### src/rtl/switch_pkg.sv
// Shared definitions for the switch egress path: packet header offsets,
// port address type, egress FSM states and a saturating increment helper.
package switch_pkg;

  // Byte offsets of the header fields inside a packet.
  localparam int PKT_DA  = 0;
  localparam int PKT_SA  = 1;
  localparam int PKT_LEN = 2;

  typedef logic [1:0] port_addr_t;

  typedef enum logic [1:0] {
    IDLE = 2'd0,
    SEND = 2'd1,
    GAP  = 2'd2
  } out_state_e;

  // Increment v, holding at the all-ones value of a w-bit counter.
  function automatic logic [31:0] sat_inc(input logic [31:0] v, input int w);
    logic [31:0] max_v;
    max_v = (32'd1 << w) - 32'd1;
    if (v >= max_v)
      return max_v;
    return v + 32'd1;
  endfunction

endpackage

### src/rtl/switch_pkt_fifo.sv
// Packet byte buffer for one egress port. Each entry holds {last, byte}.
// Writes advance a speculative pointer; commit publishes the packet to the
// reader, rewind throws the partial packet away. The read byte is registered.
module switch_pkt_fifo #(
  parameter int DEPTH = 16
) (
  input  logic                     clock,
  input  logic                     reset,
  input  logic                     push,
  input  logic [8:0]               push_data,
  input  logic                     commit,
  input  logic                     rewind,
  input  logic                     pop,
  output logic [7:0]               rd_byte,
  output logic                     head_last,
  output logic                     empty,
  output logic [$clog2(DEPTH):0]   free
);

  localparam int AW = $clog2(DEPTH);
  localparam int PW = AW + 1;

  logic [8:0]    mem [DEPTH];
  logic [PW-1:0] wr_ptr_reg;
  logic [PW-1:0] cmt_ptr_reg;
  logic [PW-1:0] rd_ptr_reg;
  logic [7:0]    rd_byte_reg;

  // Storage write; the array carries no reset so it maps onto RAM.
  always_ff @(posedge clock) begin
    if (push)
      mem[wr_ptr_reg[AW-1:0]] <= push_data;
  end

  // Pointer bookkeeping and registered read of the popped entry.
  always_ff @(posedge clock or posedge reset) begin
    if (reset) begin
      wr_ptr_reg  <= '0;
      cmt_ptr_reg <= '0;
      rd_ptr_reg  <= '0;
      rd_byte_reg <= '0;
    end else begin
      if (rewind)
        wr_ptr_reg <= cmt_ptr_reg;
      else if (push)
        wr_ptr_reg <= wr_ptr_reg + PW'(1);
      // Commit always accompanies the push of the last byte.
      if (commit)
        cmt_ptr_reg <= wr_ptr_reg + PW'(1);
      if (pop) begin
        rd_ptr_reg  <= rd_ptr_reg + PW'(1);
        rd_byte_reg <= mem[rd_ptr_reg[AW-1:0]][7:0];
      end
    end
  end

  // Space is counted against the speculative pointer so a packet being
  // written cannot overrun unread data; a popped entry frees up next cycle.
  assign free      = PW'(DEPTH) - (wr_ptr_reg - rd_ptr_reg);
  assign empty     = (rd_ptr_reg == cmt_ptr_reg);
  assign head_last = mem[rd_ptr_reg[AW-1:0]][8];
  assign rd_byte   = rd_byte_reg;

endmodule

### src/rtl/switch_out_port.sv
// Switch egress port: accepts whole packets from the switch core, drops
// packets that do not fit (and, with SWITCH_PARITY_CHK_EN defined, packets
// whose running XOR is nonzero), and serves committed packets to the reader
// over the data_out/ready/read handshake with one idle GAP cycle between them.
module switch_out_port
  import switch_pkg::*;
#(
  parameter int DEPTH = 16,
  parameter int CNT_W = 8
) (
  input  logic             clock,
  input  logic             reset,
  input  logic             wr_en,
  input  logic [7:0]       wr_data,
  input  logic             wr_last,
  output logic [7:0]       data_out,
  output logic             ready,
  input  logic             read,
  output logic [CNT_W-1:0] drop_cnt,
  output logic [CNT_W-1:0] err_cnt
);

  localparam int PW = $clog2(DEPTH) + 1;

  out_state_e       state_reg, state_next;
  logic [PW-1:0]    pkt_cnt_reg, pkt_cnt_next;
  logic             drop_flag_reg, drop_flag_next;
  logic [CNT_W-1:0] drop_cnt_reg;

  logic [PW-1:0]    free;
  logic             empty;
  logic             head_last;
  logic             wr_take, overflow, push, par_bad, commit, rewind, drop_done;
  logic             pop, last_pop;

  // Write side: bytes are ignored while a packet is being discarded.
  assign wr_take   = wr_en && !drop_flag_reg;
  assign overflow  = wr_take && (free == '0);
  assign push      = wr_take && (free != '0);
  assign commit    = push && wr_last && !par_bad;
  assign rewind    = overflow || par_bad;
  assign drop_done = wr_en && wr_last && (drop_flag_reg || overflow);

`ifdef SWITCH_PARITY_CHK_EN
  logic [7:0]       par_reg, par_next;
  logic [CNT_W-1:0] err_cnt_reg;

  // A packet whose bytes (parity byte included) XOR to nonzero is bad.
  assign par_bad = push && wr_last && ((par_reg ^ wr_data) != 8'h00);

  // Running XOR restarts at every packet boundary and after an overflow.
  always_comb begin
    par_next = par_reg;
    if (push)
      par_next = wr_last ? 8'h00 : (par_reg ^ wr_data);
    if (overflow)
      par_next = 8'h00;
  end

  // Parity state and error counter.
  always_ff @(posedge clock or posedge reset) begin
    if (reset) begin
      par_reg     <= 8'h00;
      err_cnt_reg <= '0;
    end else begin
      par_reg <= par_next;
      if (par_bad)
        err_cnt_reg <= CNT_W'(sat_inc(32'(err_cnt_reg), CNT_W));
    end
  end

  assign err_cnt = err_cnt_reg;
`else
  assign par_bad = 1'b0;
  assign err_cnt = '0;
`endif

  // Read side: pops only happen while presenting a packet.
  assign pop      = (state_reg == SEND) && read && !empty;
  assign last_pop = pop && head_last;

  switch_pkt_fifo #(.DEPTH(DEPTH)) u_fifo (
    .clock     (clock),
    .reset     (reset),
    .push      (push),
    .push_data ({wr_last, wr_data}),
    .commit    (commit),
    .rewind    (rewind),
    .pop       (pop),
    .rd_byte   (data_out),
    .head_last (head_last),
    .empty     (empty),
    .free      (free)
  );

  // Next-state for the egress FSM, the packet count and the drop flag.
  always_comb begin
    state_next     = state_reg;
    pkt_cnt_next   = pkt_cnt_reg;
    drop_flag_next = drop_flag_reg;
    case (state_reg)
      IDLE:    if (pkt_cnt_reg != '0) state_next = SEND;
      SEND:    if (last_pop) state_next = GAP;
      GAP:     state_next = IDLE;
      default: state_next = IDLE;
    endcase
    case ({commit, last_pop})
      2'b10:   pkt_cnt_next = pkt_cnt_reg + PW'(1);
      2'b01:   pkt_cnt_next = pkt_cnt_reg - PW'(1);
      default: pkt_cnt_next = pkt_cnt_reg;
    endcase
    if (drop_done)
      drop_flag_next = 1'b0;
    else if (overflow)
      drop_flag_next = 1'b1;
  end

  // State registers and the overflow drop counter.
  always_ff @(posedge clock or posedge reset) begin
    if (reset) begin
      state_reg     <= IDLE;
      pkt_cnt_reg   <= '0;
      drop_flag_reg <= 1'b0;
      drop_cnt_reg  <= '0;
    end else begin
      state_reg     <= state_next;
      pkt_cnt_reg   <= pkt_cnt_next;
      drop_flag_reg <= drop_flag_next;
      if (drop_done)
        drop_cnt_reg <= CNT_W'(sat_inc(32'(drop_cnt_reg), CNT_W));
    end
  end

  assign ready    = (state_reg == SEND);
  assign drop_cnt = drop_cnt_reg;

endmodule

### config.mk
export PLATFORM = asap7
export DESIGN_NAME = switch_out_port
export DESIGN_NICKNAME = d
export VERILOG_FILES = /design/src/rtl/switch_pkg.sv /design/src/rtl/switch_pkt_fifo.sv /design/src/rtl/switch_out_port.sv
export SDC_FILE = /design/constraint.sdc
export NUM_CORES = 1
export LEC_CHECK = 0
export ABC_CLOCK_PERIOD_IN_PS = 360
export BUFFER_PORTS_ARGS = -buffer_cell BUFx2_ASAP7_75t_R
export CELL_PAD_IN_SITES_DETAIL_PLACEMENT = 0
export CELL_PAD_IN_SITES_GLOBAL_PLACEMENT = 1
export CORE_MARGIN = 2
export CORE_UTILIZATION = 45
export CORNER = BC
export DETAILED_ROUTE_END_ITERATION = 12
export PLACE_DENSITY_LB_ADDON = 0.1
export REMOVE_ABC_BUFFERS = 1
export SLEW_MARGIN = 20
export SYNTH_ARGS = -nofsm -noshare
export SYNTH_HDL_FRONTEND = slang
export SYNTH_SLANG_ARGS = --single-unit
export TNS_END_PERCENT = 1
### constraint.sdc
# times in ps, capacitances in fF
create_clock -name clock -period 360 [get_ports clock]
set_input_delay 0 -clock clock [delete_from_list [all_inputs] [get_ports clock]]
set_output_delay 0 -clock clock [all_outputs]
set_load 2 [all_outputs]
==> impl_metrics.toml, run 1 <==
[pwr]
total_power_mw = 4.258
peakVddDrop_uv = 6474
leakagePower_nw = 88.53
cellPowerDensity_nw_per_um2 = 29090

[layout]
nets = 1136
mostFrequentLayoutCell = "NAND2x1"
drive_gt1_frac = 0.3466
fillCellCount = 1597
utilization = 0.4996
largest_register_ff_count = 144
syn2layout_area_growth_pct = 8.823
antenna_cells = 0
finalNonFillerCells = 1260
final_cell_mix = "NAND2x1, DFFHQNx1, OA21x2, INVx1, BUFx2"
fin_area_um2 = 146.4

[timing]
setup_tns_ps = 0
grt_setup_unrepaired = "no"
fin_worst_skew_ps = 4.492
slew_headroom = 0.4499
timing.final.crit_share = 0.9668
tightest_slew_ps = 176.0
hold_viol_final = 0
timing.final.crit_period_ps = 348.1
fmax_mhz = 2873
setup_viol_count_final = 0
slew_viol_final = 0

[placed_design]
dp_hpwl_mm = 1.746
io_buffers = 29
dpl.cell_count = 1181
gp_congestion = 0.5463
postPlaceCellArea_um2 = 137.1

[setup_path]
cp_max_fo = 37
end_kind = "flop"
crit_path_max_incr_delay_ps = 57
crit_buf_inv = 2
worstSetupPathDepth = 12
required_ps = 409
cp_data_arrival_time_ps = 397
path_delay_family = "compound AO/OA/AOI/OAI gates"
cp_slowest_cell = "FAx1"
crit_type = "reg2reg"
rr_worst_depth = 12
crit_path_cell_trace = "BUFx6f -> NAND2x1 -> OA211x2 -> OA33x2 -> AND4x1 -> AND2x2 -> FAx1 -> INVx1 -> FAx1 -> AND2x2 -> OAI21x1 -> OA211x2"
cp-start-kind = "flop"

[floorplanning]
die_x_um = 21.29
dieArea_um2 = 453.2
start_util = 0.4591
fp.coreArea_um2 = 293.0
ios = 38
row_count = 63
dieHeight_um = 21.29

[clock_tree]
numCtsBuffers = 17
clkTransAtPathRegs_ps = 14
root_buffer = "BUFx4"
cts_tree = "built"
clk_latency_ps = 65
htreeDepth = 4
postCtsSetupRepairBufs = 0
clk_path_buf_depth = 2
clock-sinks = 183

[global_route]
grt_pass1_wl_mm = 4.152
grt_usage = 0.07122
grt_max_degree = 70
overflow = 0
grt_pass1_vias = 7920

[drt]
final_antenna_net_count = 0
m3_length_mm = 1.316
wl_per_cell_um = 2.098
wirelength_m2_mm = 1.161
m4WireLength_um = 137
wirelength_mm = 2.644
drtIter0Drc = 184
drc = 0
vias = 8849
vias_per_cell = 7.023
dr.pass1.iters = 4

[status]
status = "finished clean"

[logic_synthesis]
syn_inst = 1039
synth_top_area_frac = 0.3122
synth_ff_type = "DFFHQNx1"
synthArstFlopShare = 0.2131
ys_types = 40
ys_top_cells_by_area = "DFFHQNx1, NAND2x1, DFFASRHQNx1, OA21x2, OA211x2"
syn_avg_cell_area_um2 = 0.1295
yosysTopAreaCell = "DFFHQNx1"
yosysWarnings = 1
synth-seq-cells = 183
syn_area_um2 = 134.5
ys_seq_area_frac = 0.4221

[job]
drv_cap = 0

[worst_hold_path]
hold_class = "in2reg"
hold_path_depth = 5
-- cells by family after synthesis --
group	after synthesis	share of synthesized area
other cells	2	0.0006503
buf+inv	208	0.1007
flops	183	0.4221
xor+xnor	14	0.01680
compound gates	294	0.2327
fa+ha+maj	2	0.003035
simple gates	336	0.2240
-- area by class of cell --
cell class / count / area, um^2 / area share
clock buffers: 23 / 4.695 / 0.03207
clock inverters: 9 / 1.137 / 0.007769
inverters: 115 / 5.045 / 0.03446
multi-input cells: 646 / 64.11 / 0.4379
flip-flops and latches: 183 / 56.77 / 0.3878
well taps: 126 / 3.674 / 0.02510
tie cells: 47 / 2.056 / 0.01404
repair buffers: 111 / 8.894 / 0.06076
-- worst register-to-register path, stage delays in order (launching register included) --
cell and delay (ps):
DFFASRHQNx1 47, BUFx6f 30, NAND2x1 14, OA211x2 28, OA33x2 30, AND4x1 15
AND2x2 20, FAx1 25, INVx1 16, FAx1 57, AND2x2 25, OAI21x1 8
OA211x2 20
-- routing by layer --
metal,global-route usage,up-vias,share of wire
M1,-,3536,-
M2,0.1697,4990,0.44
M3,0.1453,287,0.50
M4,0.01842,36,0.052
M5,0.01184,0,0.011
M6,0,0,0
M7,0,-,0
-- where the power goes --
group          switching [mW]  internal (mW)
combinational           0.891           1.07
sequential              0.265           1.34
clock                   0.312          0.384
-- path summary, 6_finish.rpt --
| check | from | end | slack [ps] |
|---|---|---|---|
| setup / recovery | u_fifo.rd_ptr_reg[0]$_DFFE_PP0P_ | pkt_cnt_reg[2]$_DFFE_PP0P_ | 12 |
| hold / removal | read | state_reg[1]$_DFFE_PP0P_ | 3 |
| setup reg to reg | u_fifo.rd_ptr_reg[0]$_DFFE_PP0P_ | pkt_cnt_reg[2]$_DFFE_PP0P_ | 12 |
| hold reg to reg | u_fifo.rd_byte[0]$_DFFE_PP0P_ | u_fifo.rd_byte[0]$_DFFE_PP0P_ | 40 |
| max in group asynchronous | reset | drop_cnt[4]$_DFFE_PP0P_ | 300 |
| min in group asynchronous | reset | drop_cnt[5]$_DFFE_PP0P_ | 8 |
-- synth_stat cells, types with 3 or more instances --
library cell	instances
NOR2x1	24
DFFASRHQNx1	39
XOR2x2	5
XNOR2x2	8
DFFHQNx1	144
OR2x2	8
OR3x1	41
OAI21x1	6
AO21x1	46
AND4x1	3
AO22x1	5
OA211x2	75
OA21x2	134
BUFx6f	13
AOI21x1	20
OR4x1	11
AND2x2	11
INVx1	115
BUFx4f	3
BUFx2	56
AO221x1	3
OR5x1	9
BUFx3	19
NAND2x1	213
AND3x1	10
-- metrics by stage --
| step | setup WS [ps] | hold slack, ps |
|---|---|---|
| 2_1_floorplan | -394.7 | 3.582 |
| 3_3_place_gp | 15.82 | 30.91 |
| 3_5_place_dp | 13.22 | 28.90 |
| 4_1_cts | 8.793 | 0.1002 |
| 5_1_grt | 0.9935 | 0.2484 |
| 6_report | 11.94 | 3.208 |
-- repair_timing --
action                                 in CTS  in global routing
setup endpoints to repair                   0                  1
endpoints found under the hold margin     196                  0
resized for setup                           0                  1
hold buffers                               47                  0
Note: power is estimated with default switching activity, not from simulation.
==> inputs of run 2 (changes only) <==
==> constraint.sdc (replaced) <==
# times in ps, capacitances in fF
create_clock -name clock -period 360 [get_ports clock]
set_input_delay 72 -clock clock [delete_from_list [all_inputs] [get_ports clock]]
set_output_delay 72 -clock clock [all_outputs]
set_load 2 [all_outputs]
==> run 2 against run 1 <==
  * Final cell count shrank 3.6%
  * Global-route usage shrank 0.13 points
  * Core utilization shrank 1.1 points
  * Sequential cell count is the same
  * Clock-buffer cell count is the same
  * Cell area shrank 2.3%
  * Critical path type unchanged
==> impl_metrics.toml, run 2 (synthesized netlist as in run 1, its figures left out) <==
[status]
status = "finished clean"

[pwr]
cellPowerDensity_nw_per_um2 = 29570
peakVddDrop_uv = 6747
leakagePower_nw = 86.23

[timing]
timing.final.crit_share = 0.9497
fin_worst_skew_ps = 5.562
timing.final.crit_period_ps = 341.9
setup_viol_count_final = 0
finalHoldWorstSlack_ps = 31.27
slew_headroom = 0.5577
grt_setup_unrepaired = "no"
slew_viol_final = 0
hold_viol_final = 0
tightest_slew_ps = 141.5
fin_ws_ps = 18.09
fmax_mhz = 2925

[clock_tree]
clkTransAtPathRegs_ps = 14
clk_latency_ps = 66
postCtsSetupRepairBufs = 0
cts_resized = 0
htreeDepth = 4
root_buffer = "BUFx4"
numCtsBuffers = 17
cts_tree = "built"
cts.hold.buffers_added = 0
clk_path_buf_depth = 2
clock-sinks = 183

[setup_path]
cp-endpoint = "pkt_cnt_reg[2]$_DFFE_PP0P_"
cp_data_arrival_time_ps = 392
required_ps = 410
end_kind = "flop"
r2r_start = "u_fifo.rd_ptr_reg[0]$_DFFE_PP0P_"
cp-start-kind = "flop"
cp_max_fo = 20
reg2reg_slack_ps = 18
crit_type = "reg2reg"
rr_worst_depth = 12
r2r_end = "pkt_cnt_reg[2]$_DFFE_PP0P_"
worstSetupStartpoint = "u_fifo.rd_ptr_reg[0]$_DFFE_PP0P_"

[global_route]
gr-max-usage-layer = "M2"
grt_usage = 0.06988
grt_max_degree = 52
use_m2 = 0.1675
overflow = 0
grt_pass1_wl_mm = 4.073
m4_usage = 0.01562
use_m3 = 0.1413
grt_pass1_vias = 7689

[drt]
dr.pass1.iters = 4
vias = 8563
wirelength_mm = 2.611
drc = 0
wl_per_cell_um = 2.149
drtIter0Drc = 198
final_antenna_net_count = 0
vias_per_cell = 7.048

[floorplanning]
ios = 38
fp.coreArea_um2 = 293.0
dieHeight_um = 21.29
row_count = 63
die_x_um = 21.29
dieArea_um2 = 453.2
start_util = 0.4591

[layout]
finalNonFillerCells = 1215
utilization = 0.4883
final_cell_mix = "NAND2x1, DFFHQNx1, OA21x2, INVx1, OA211x2"
fin_area_um2 = 143.1
largest_register_ff_count = 144
nets = 1091
drive_gt1_frac = 0.3196
syn2layout_area_growth_pct = 6.373
antenna_cells = 0
mostFrequentLayoutCell = "NAND2x1"

[worst_hold_path]
hold_class = "in2async"

[placed_design]
place_ws_ps = 9.488
dp_hpwl_mm = 1.739
io_buffers = 29
postPlaceCellArea_um2 = 137.2
gp_congestion = 0.5617
dpl.cell_count = 1183

[job]
drv_cap = 0
run 2: cell count changes in the layout (fill, tap and decap cells not counted), moves of 2 or more:
cell / delta
BUFx2: -47
BUFx3: +4
BUFx4f: +2
BUFx6f: -2
BUFx8: -2
run 2: stage by stage:
stage | TNS (ps) | total power [mW]
floorplan | -45353 | 3.301
global placement | 0 | 3.557
detailed placement | 0 | 3.557
CTS | 0 | 4.255
global route | 0 | 4.381
finish | 0 | 4.231
run 2: routing by layer:
metal	vias up	routed length [um]
M1	3446	-
M2	4815	1146
M3	262	1284
M4	40	141
M5	0	39
M6	0	0
M7	-	0
run 2: how the worst min path moves through the flow:
stage | from | to | slack (ps) | depth (start not counted)
3_3_place_gp | u_fifo.rd_byte[4]$_DFFE_PP0P_ | u_fifo.rd_byte[4]$_DFFE_PP0P_ | 39 | 1
2_1_floorplan | u_fifo.rd_byte[0]$_DFFE_PP0P_ | u_fifo.rd_byte[0]$_DFFE_PP0P_ | 38 | 1
6_report | reset | drop_cnt[0]$_DFFE_PP0P_ | 31 | 3
4_1_cts | reset | drop_cnt[0]$_DFFE_PP0P_ | 31 | 3
5_1_grt | reset | drop_cnt[0]$_DFFE_PP0P_ | 30 | 3
3_5_place_dp | u_fifo.rd_byte[4]$_DFFE_PP0P_ | u_fifo.rd_byte[4]$_DFFE_PP0P_ | 39 | 1
run 2: power breakdown:
| group | total (mW) | switching, mW | internal, mW | leakage [nW] |
|---|---|---|---|---|
| clock network | 0.703 | 0.313 | 0.391 | 5.30 |
| logic | 1.92 | 0.882 | 1.04 | 56.4 |
| registers | 1.60 | 0.265 | 1.34 | 24.6 |
run 2: final cells by class:
class,count,area (um^2)
Tie cell,47,2.056
Clock buffer,23,4.782
Fill cell,1638,149.9
Clock inverter,9,1.123
Tap cell,126,3.674
Sequential cell,183,56.77
Timing Repair Buffer,66,5.526
Multi-Input combinational cell,646,64.11
Inverter,115,5.045
run 2: critical path, cell delays in order, from the launching register on:
cell and delay, ps:
DFFASRHQNx1 50, BUFx6f 22, NAND2x1 8, OA211x2 27
OA33x2 29, AND4x1 15, AND2x2 20, FAx1 24
INVx1 16, FAx1 57, AND2x2 25, OAI21x1 8
OA211x2 20
==> inputs of run 3 (changes only) <==
--- a/config.mk
+++ b/config.mk
@@ -10,8 +10,9 @@
 export CELL_PAD_IN_SITES_DETAIL_PLACEMENT = 0
 export CELL_PAD_IN_SITES_GLOBAL_PLACEMENT = 1
 export CORE_MARGIN = 2
-export CORE_UTILIZATION = 45
+export CORE_UTILIZATION = 46
 export CORNER = BC
+export CTS_BUF_LIST = BUFx4_ASAP7_75t_R BUFx8_ASAP7_75t_R
 export DETAILED_ROUTE_END_ITERATION = 12
 export PLACE_DENSITY_LB_ADDON = 0.1
 export REMOVE_ABC_BUFFERS = 1
==> run 3 against run 2 <==
  * Power shrank 2.9%
  * Register-to-register slack lost 4 ps
  * Die area shrank 1.8%
==> impl_metrics.toml, run 3 (synthesized netlist as in run 1, its figures left out) <==
[drt]
dr.pass1.iters = 4
wl_per_cell_um = 2.194
drc = 0
vias_per_cell = 7.142
wirelength_mm = 2.659
vias = 8656
drtIter0Drc = 198
final_antenna_net_count = 0

[layout]
drive_gt1_frac = 0.3180
antenna_cells = 0
largest_register_ff_count = 144
multi_input_area_um2 = 64.11
nets = 1090
finalNonFillerCells = 1212
mostFrequentLayoutCell = "NAND2x1"
syn2layout_area_growth_pct = 5.647
fillCellCount = 1509
final_cell_mix = "NAND2x1, DFFHQNx1, OA21x2, INVx1, OA211x2"
utilization = 0.4991
seqCellArea_um2 = 56.77
fin_area_um2 = 142.1

[timing]
finalHoldWorstSlack_ps = 35.18
setup_viol_count_final = 0
slew_viol_final = 0
grt_setup_unrepaired = "no"
hold_viol_final = 0
timing.final.crit_period_ps = 346.3
slew_headroom = 0.3653
timing.final.crit_share = 0.9618
fmax_mhz = 2888
fin_worst_skew_ps = 5.536
setup_tns_ps = 0
tightest_slew_ps = 203.1

[clock_tree]
root_buffer = "BUFx4"
clkTransAtPathRegs_ps = 17
clk_path_buf_depth = 2
clock-sinks = 183
numCtsBuffers = 17
cts_tree = "built"
htreeDepth = 4
clk_latency_ps = 62
cts_resized = 0

[setup_path]
required_ps = 405
cp_max_fo = 20
cp_data_arrival_time_ps = 392
end_kind = "flop"
crit_type = "reg2reg"
cp-start-kind = "flop"

[floorplanning]
ios = 38
fp.coreArea_um2 = 284.7
die_x_um = 21.10
start_util = 0.4724
dieHeight_um = 21.10
row_count = 62
dieArea_um2 = 445.2

[global_route]
overflow = 0
grt_pass1_vias = 7596
grt_usage = 0.07130
grt_max_degree = 133
grt_pass1_wl_mm = 4.080

[pwr]
p_sw_mw = 1.454
p_sw_frac = 0.3540
p_comb_frac = 0.469
p_int_mw = 2.653
clock_power_share = 0.140
power.share.sequential = 0.391
leakagePower_nw = 84.52
cellPowerDensity_nw_per_um2 = 28900
peakVddDrop_uv = 7424

[placed_design]
gp_congestion = 0.5367
dpl.cell_count = 1178
io_buffers = 29
postPlaceCellArea_um2 = 136.8
dp_hpwl_mm = 1.689

[job]
drv_cap = 0

[status]
status = "finished clean"

[worst_hold_path]
hold_class = "in2async"
## run 3: cell types whose count changed in the layout (fill, tap and decap cells not counted), moves of 2 or more
cell,before,now
BUFx4,1,3
INVx4,0,3
BUFx8,0,18
INVx3,2,0
INVx6,3,1
BUFx10,16,0
BUFx24,2,0
BUFx4f,2,0
## run 3: metal layers
| layer | share of wire | track usage | wire length [um] |
|---|---|---|---|
| M7 | 0 | 0 | 0 |
| M4 | 0.060 | 0.01628 | 160 |
| M2 | 0.44 | 0.1724 | 1169 |
| M3 | 0.49 | 0.1428 | 1297 |
| M5 | 0.012 | 0.01425 | 32 |
| M6 | 0 | 0 | 0 |
## run 3: power by group through the flow
| stage | Sequential [mW] | Combinational [mW] | Clock, mW |
|---|---|---|---|
| 2_1_floorplan | 1.74 | 1.56 | 0 |
| 3_3_place_gp | 1.64 | 1.91 | 0 |
| 3_5_place_dp | 1.64 | 1.91 | 0 |
| 4_1_cts | 1.61 | 1.92 | 0.582 |
| 5_1_grt | 1.63 | 2.02 | 0.603 |
| 6_report | 1.60 | 1.93 | 0.575 |
## run 3: critical path, cell delays in order, from the launching register on
cell         delay (ps)
DFFASRHQNx1          43
BUFx6f               22
XOR2x2               24
AO221x1              21
OR4x1                31
AND4x1               17
AND2x2               19
FAx1                 23
INVx1                16
FAx1                 57
AND2x2               24
OAI21x1               8
OA211x2              20
## run 3: layout make-up
cell class              instances  area share
clock buffers                  21     0.02432
clock inverters                11     0.01190
inverters                     115     0.03540
multi-input cells             646      0.4511
flip-flops and latches        183      0.3995
well taps                     124     0.02544
tie cells                      47     0.01447
repair buffers                 65     0.03786
## run 3: path summary, 6_finish.rpt
path                                                  startpoint                            end  slack, ps  depth (start not counted)
worst max-delay path            u_fifo.rd_ptr_reg[0]$_DFFE_PP0P_     pkt_cnt_reg[2]$_DFFE_PP0P_         14                         12
worst min-delay path                                       reset        drop_cnt[1]$_DFFE_PP0P_         35                          2
worst max register to register  u_fifo.rd_ptr_reg[0]$_DFFE_PP0P_     pkt_cnt_reg[2]$_DFFE_PP0P_         14                         12
worst min register to register     u_fifo.rd_byte[5]$_DFFE_PP0P_  u_fifo.rd_byte[5]$_DFFE_PP0P_         40                          1
max in group asynchronous                                  reset  u_fifo.rd_byte[4]$_DFFE_PP0P_        251                          3
min in group clock                 u_fifo.rd_byte[5]$_DFFE_PP0P_  u_fifo.rd_byte[5]$_DFFE_PP0P_         40                          1
## run 3: what timing repair did
action	CTS	global route
setup endpoints to repair	0	1
setup buffers	0	2
hold buffers	0	0
## run 3: metrics by stage
step | worst slack [ps] | power, mW
after floorplan | -394.7 | 3.301
after global placement | 14.84 | 3.549
after detailed placement | 11.57 | 3.549
after CTS | 4.922 | 4.114
after global routing | 3.642 | 4.249
final | 13.74 | 4.107
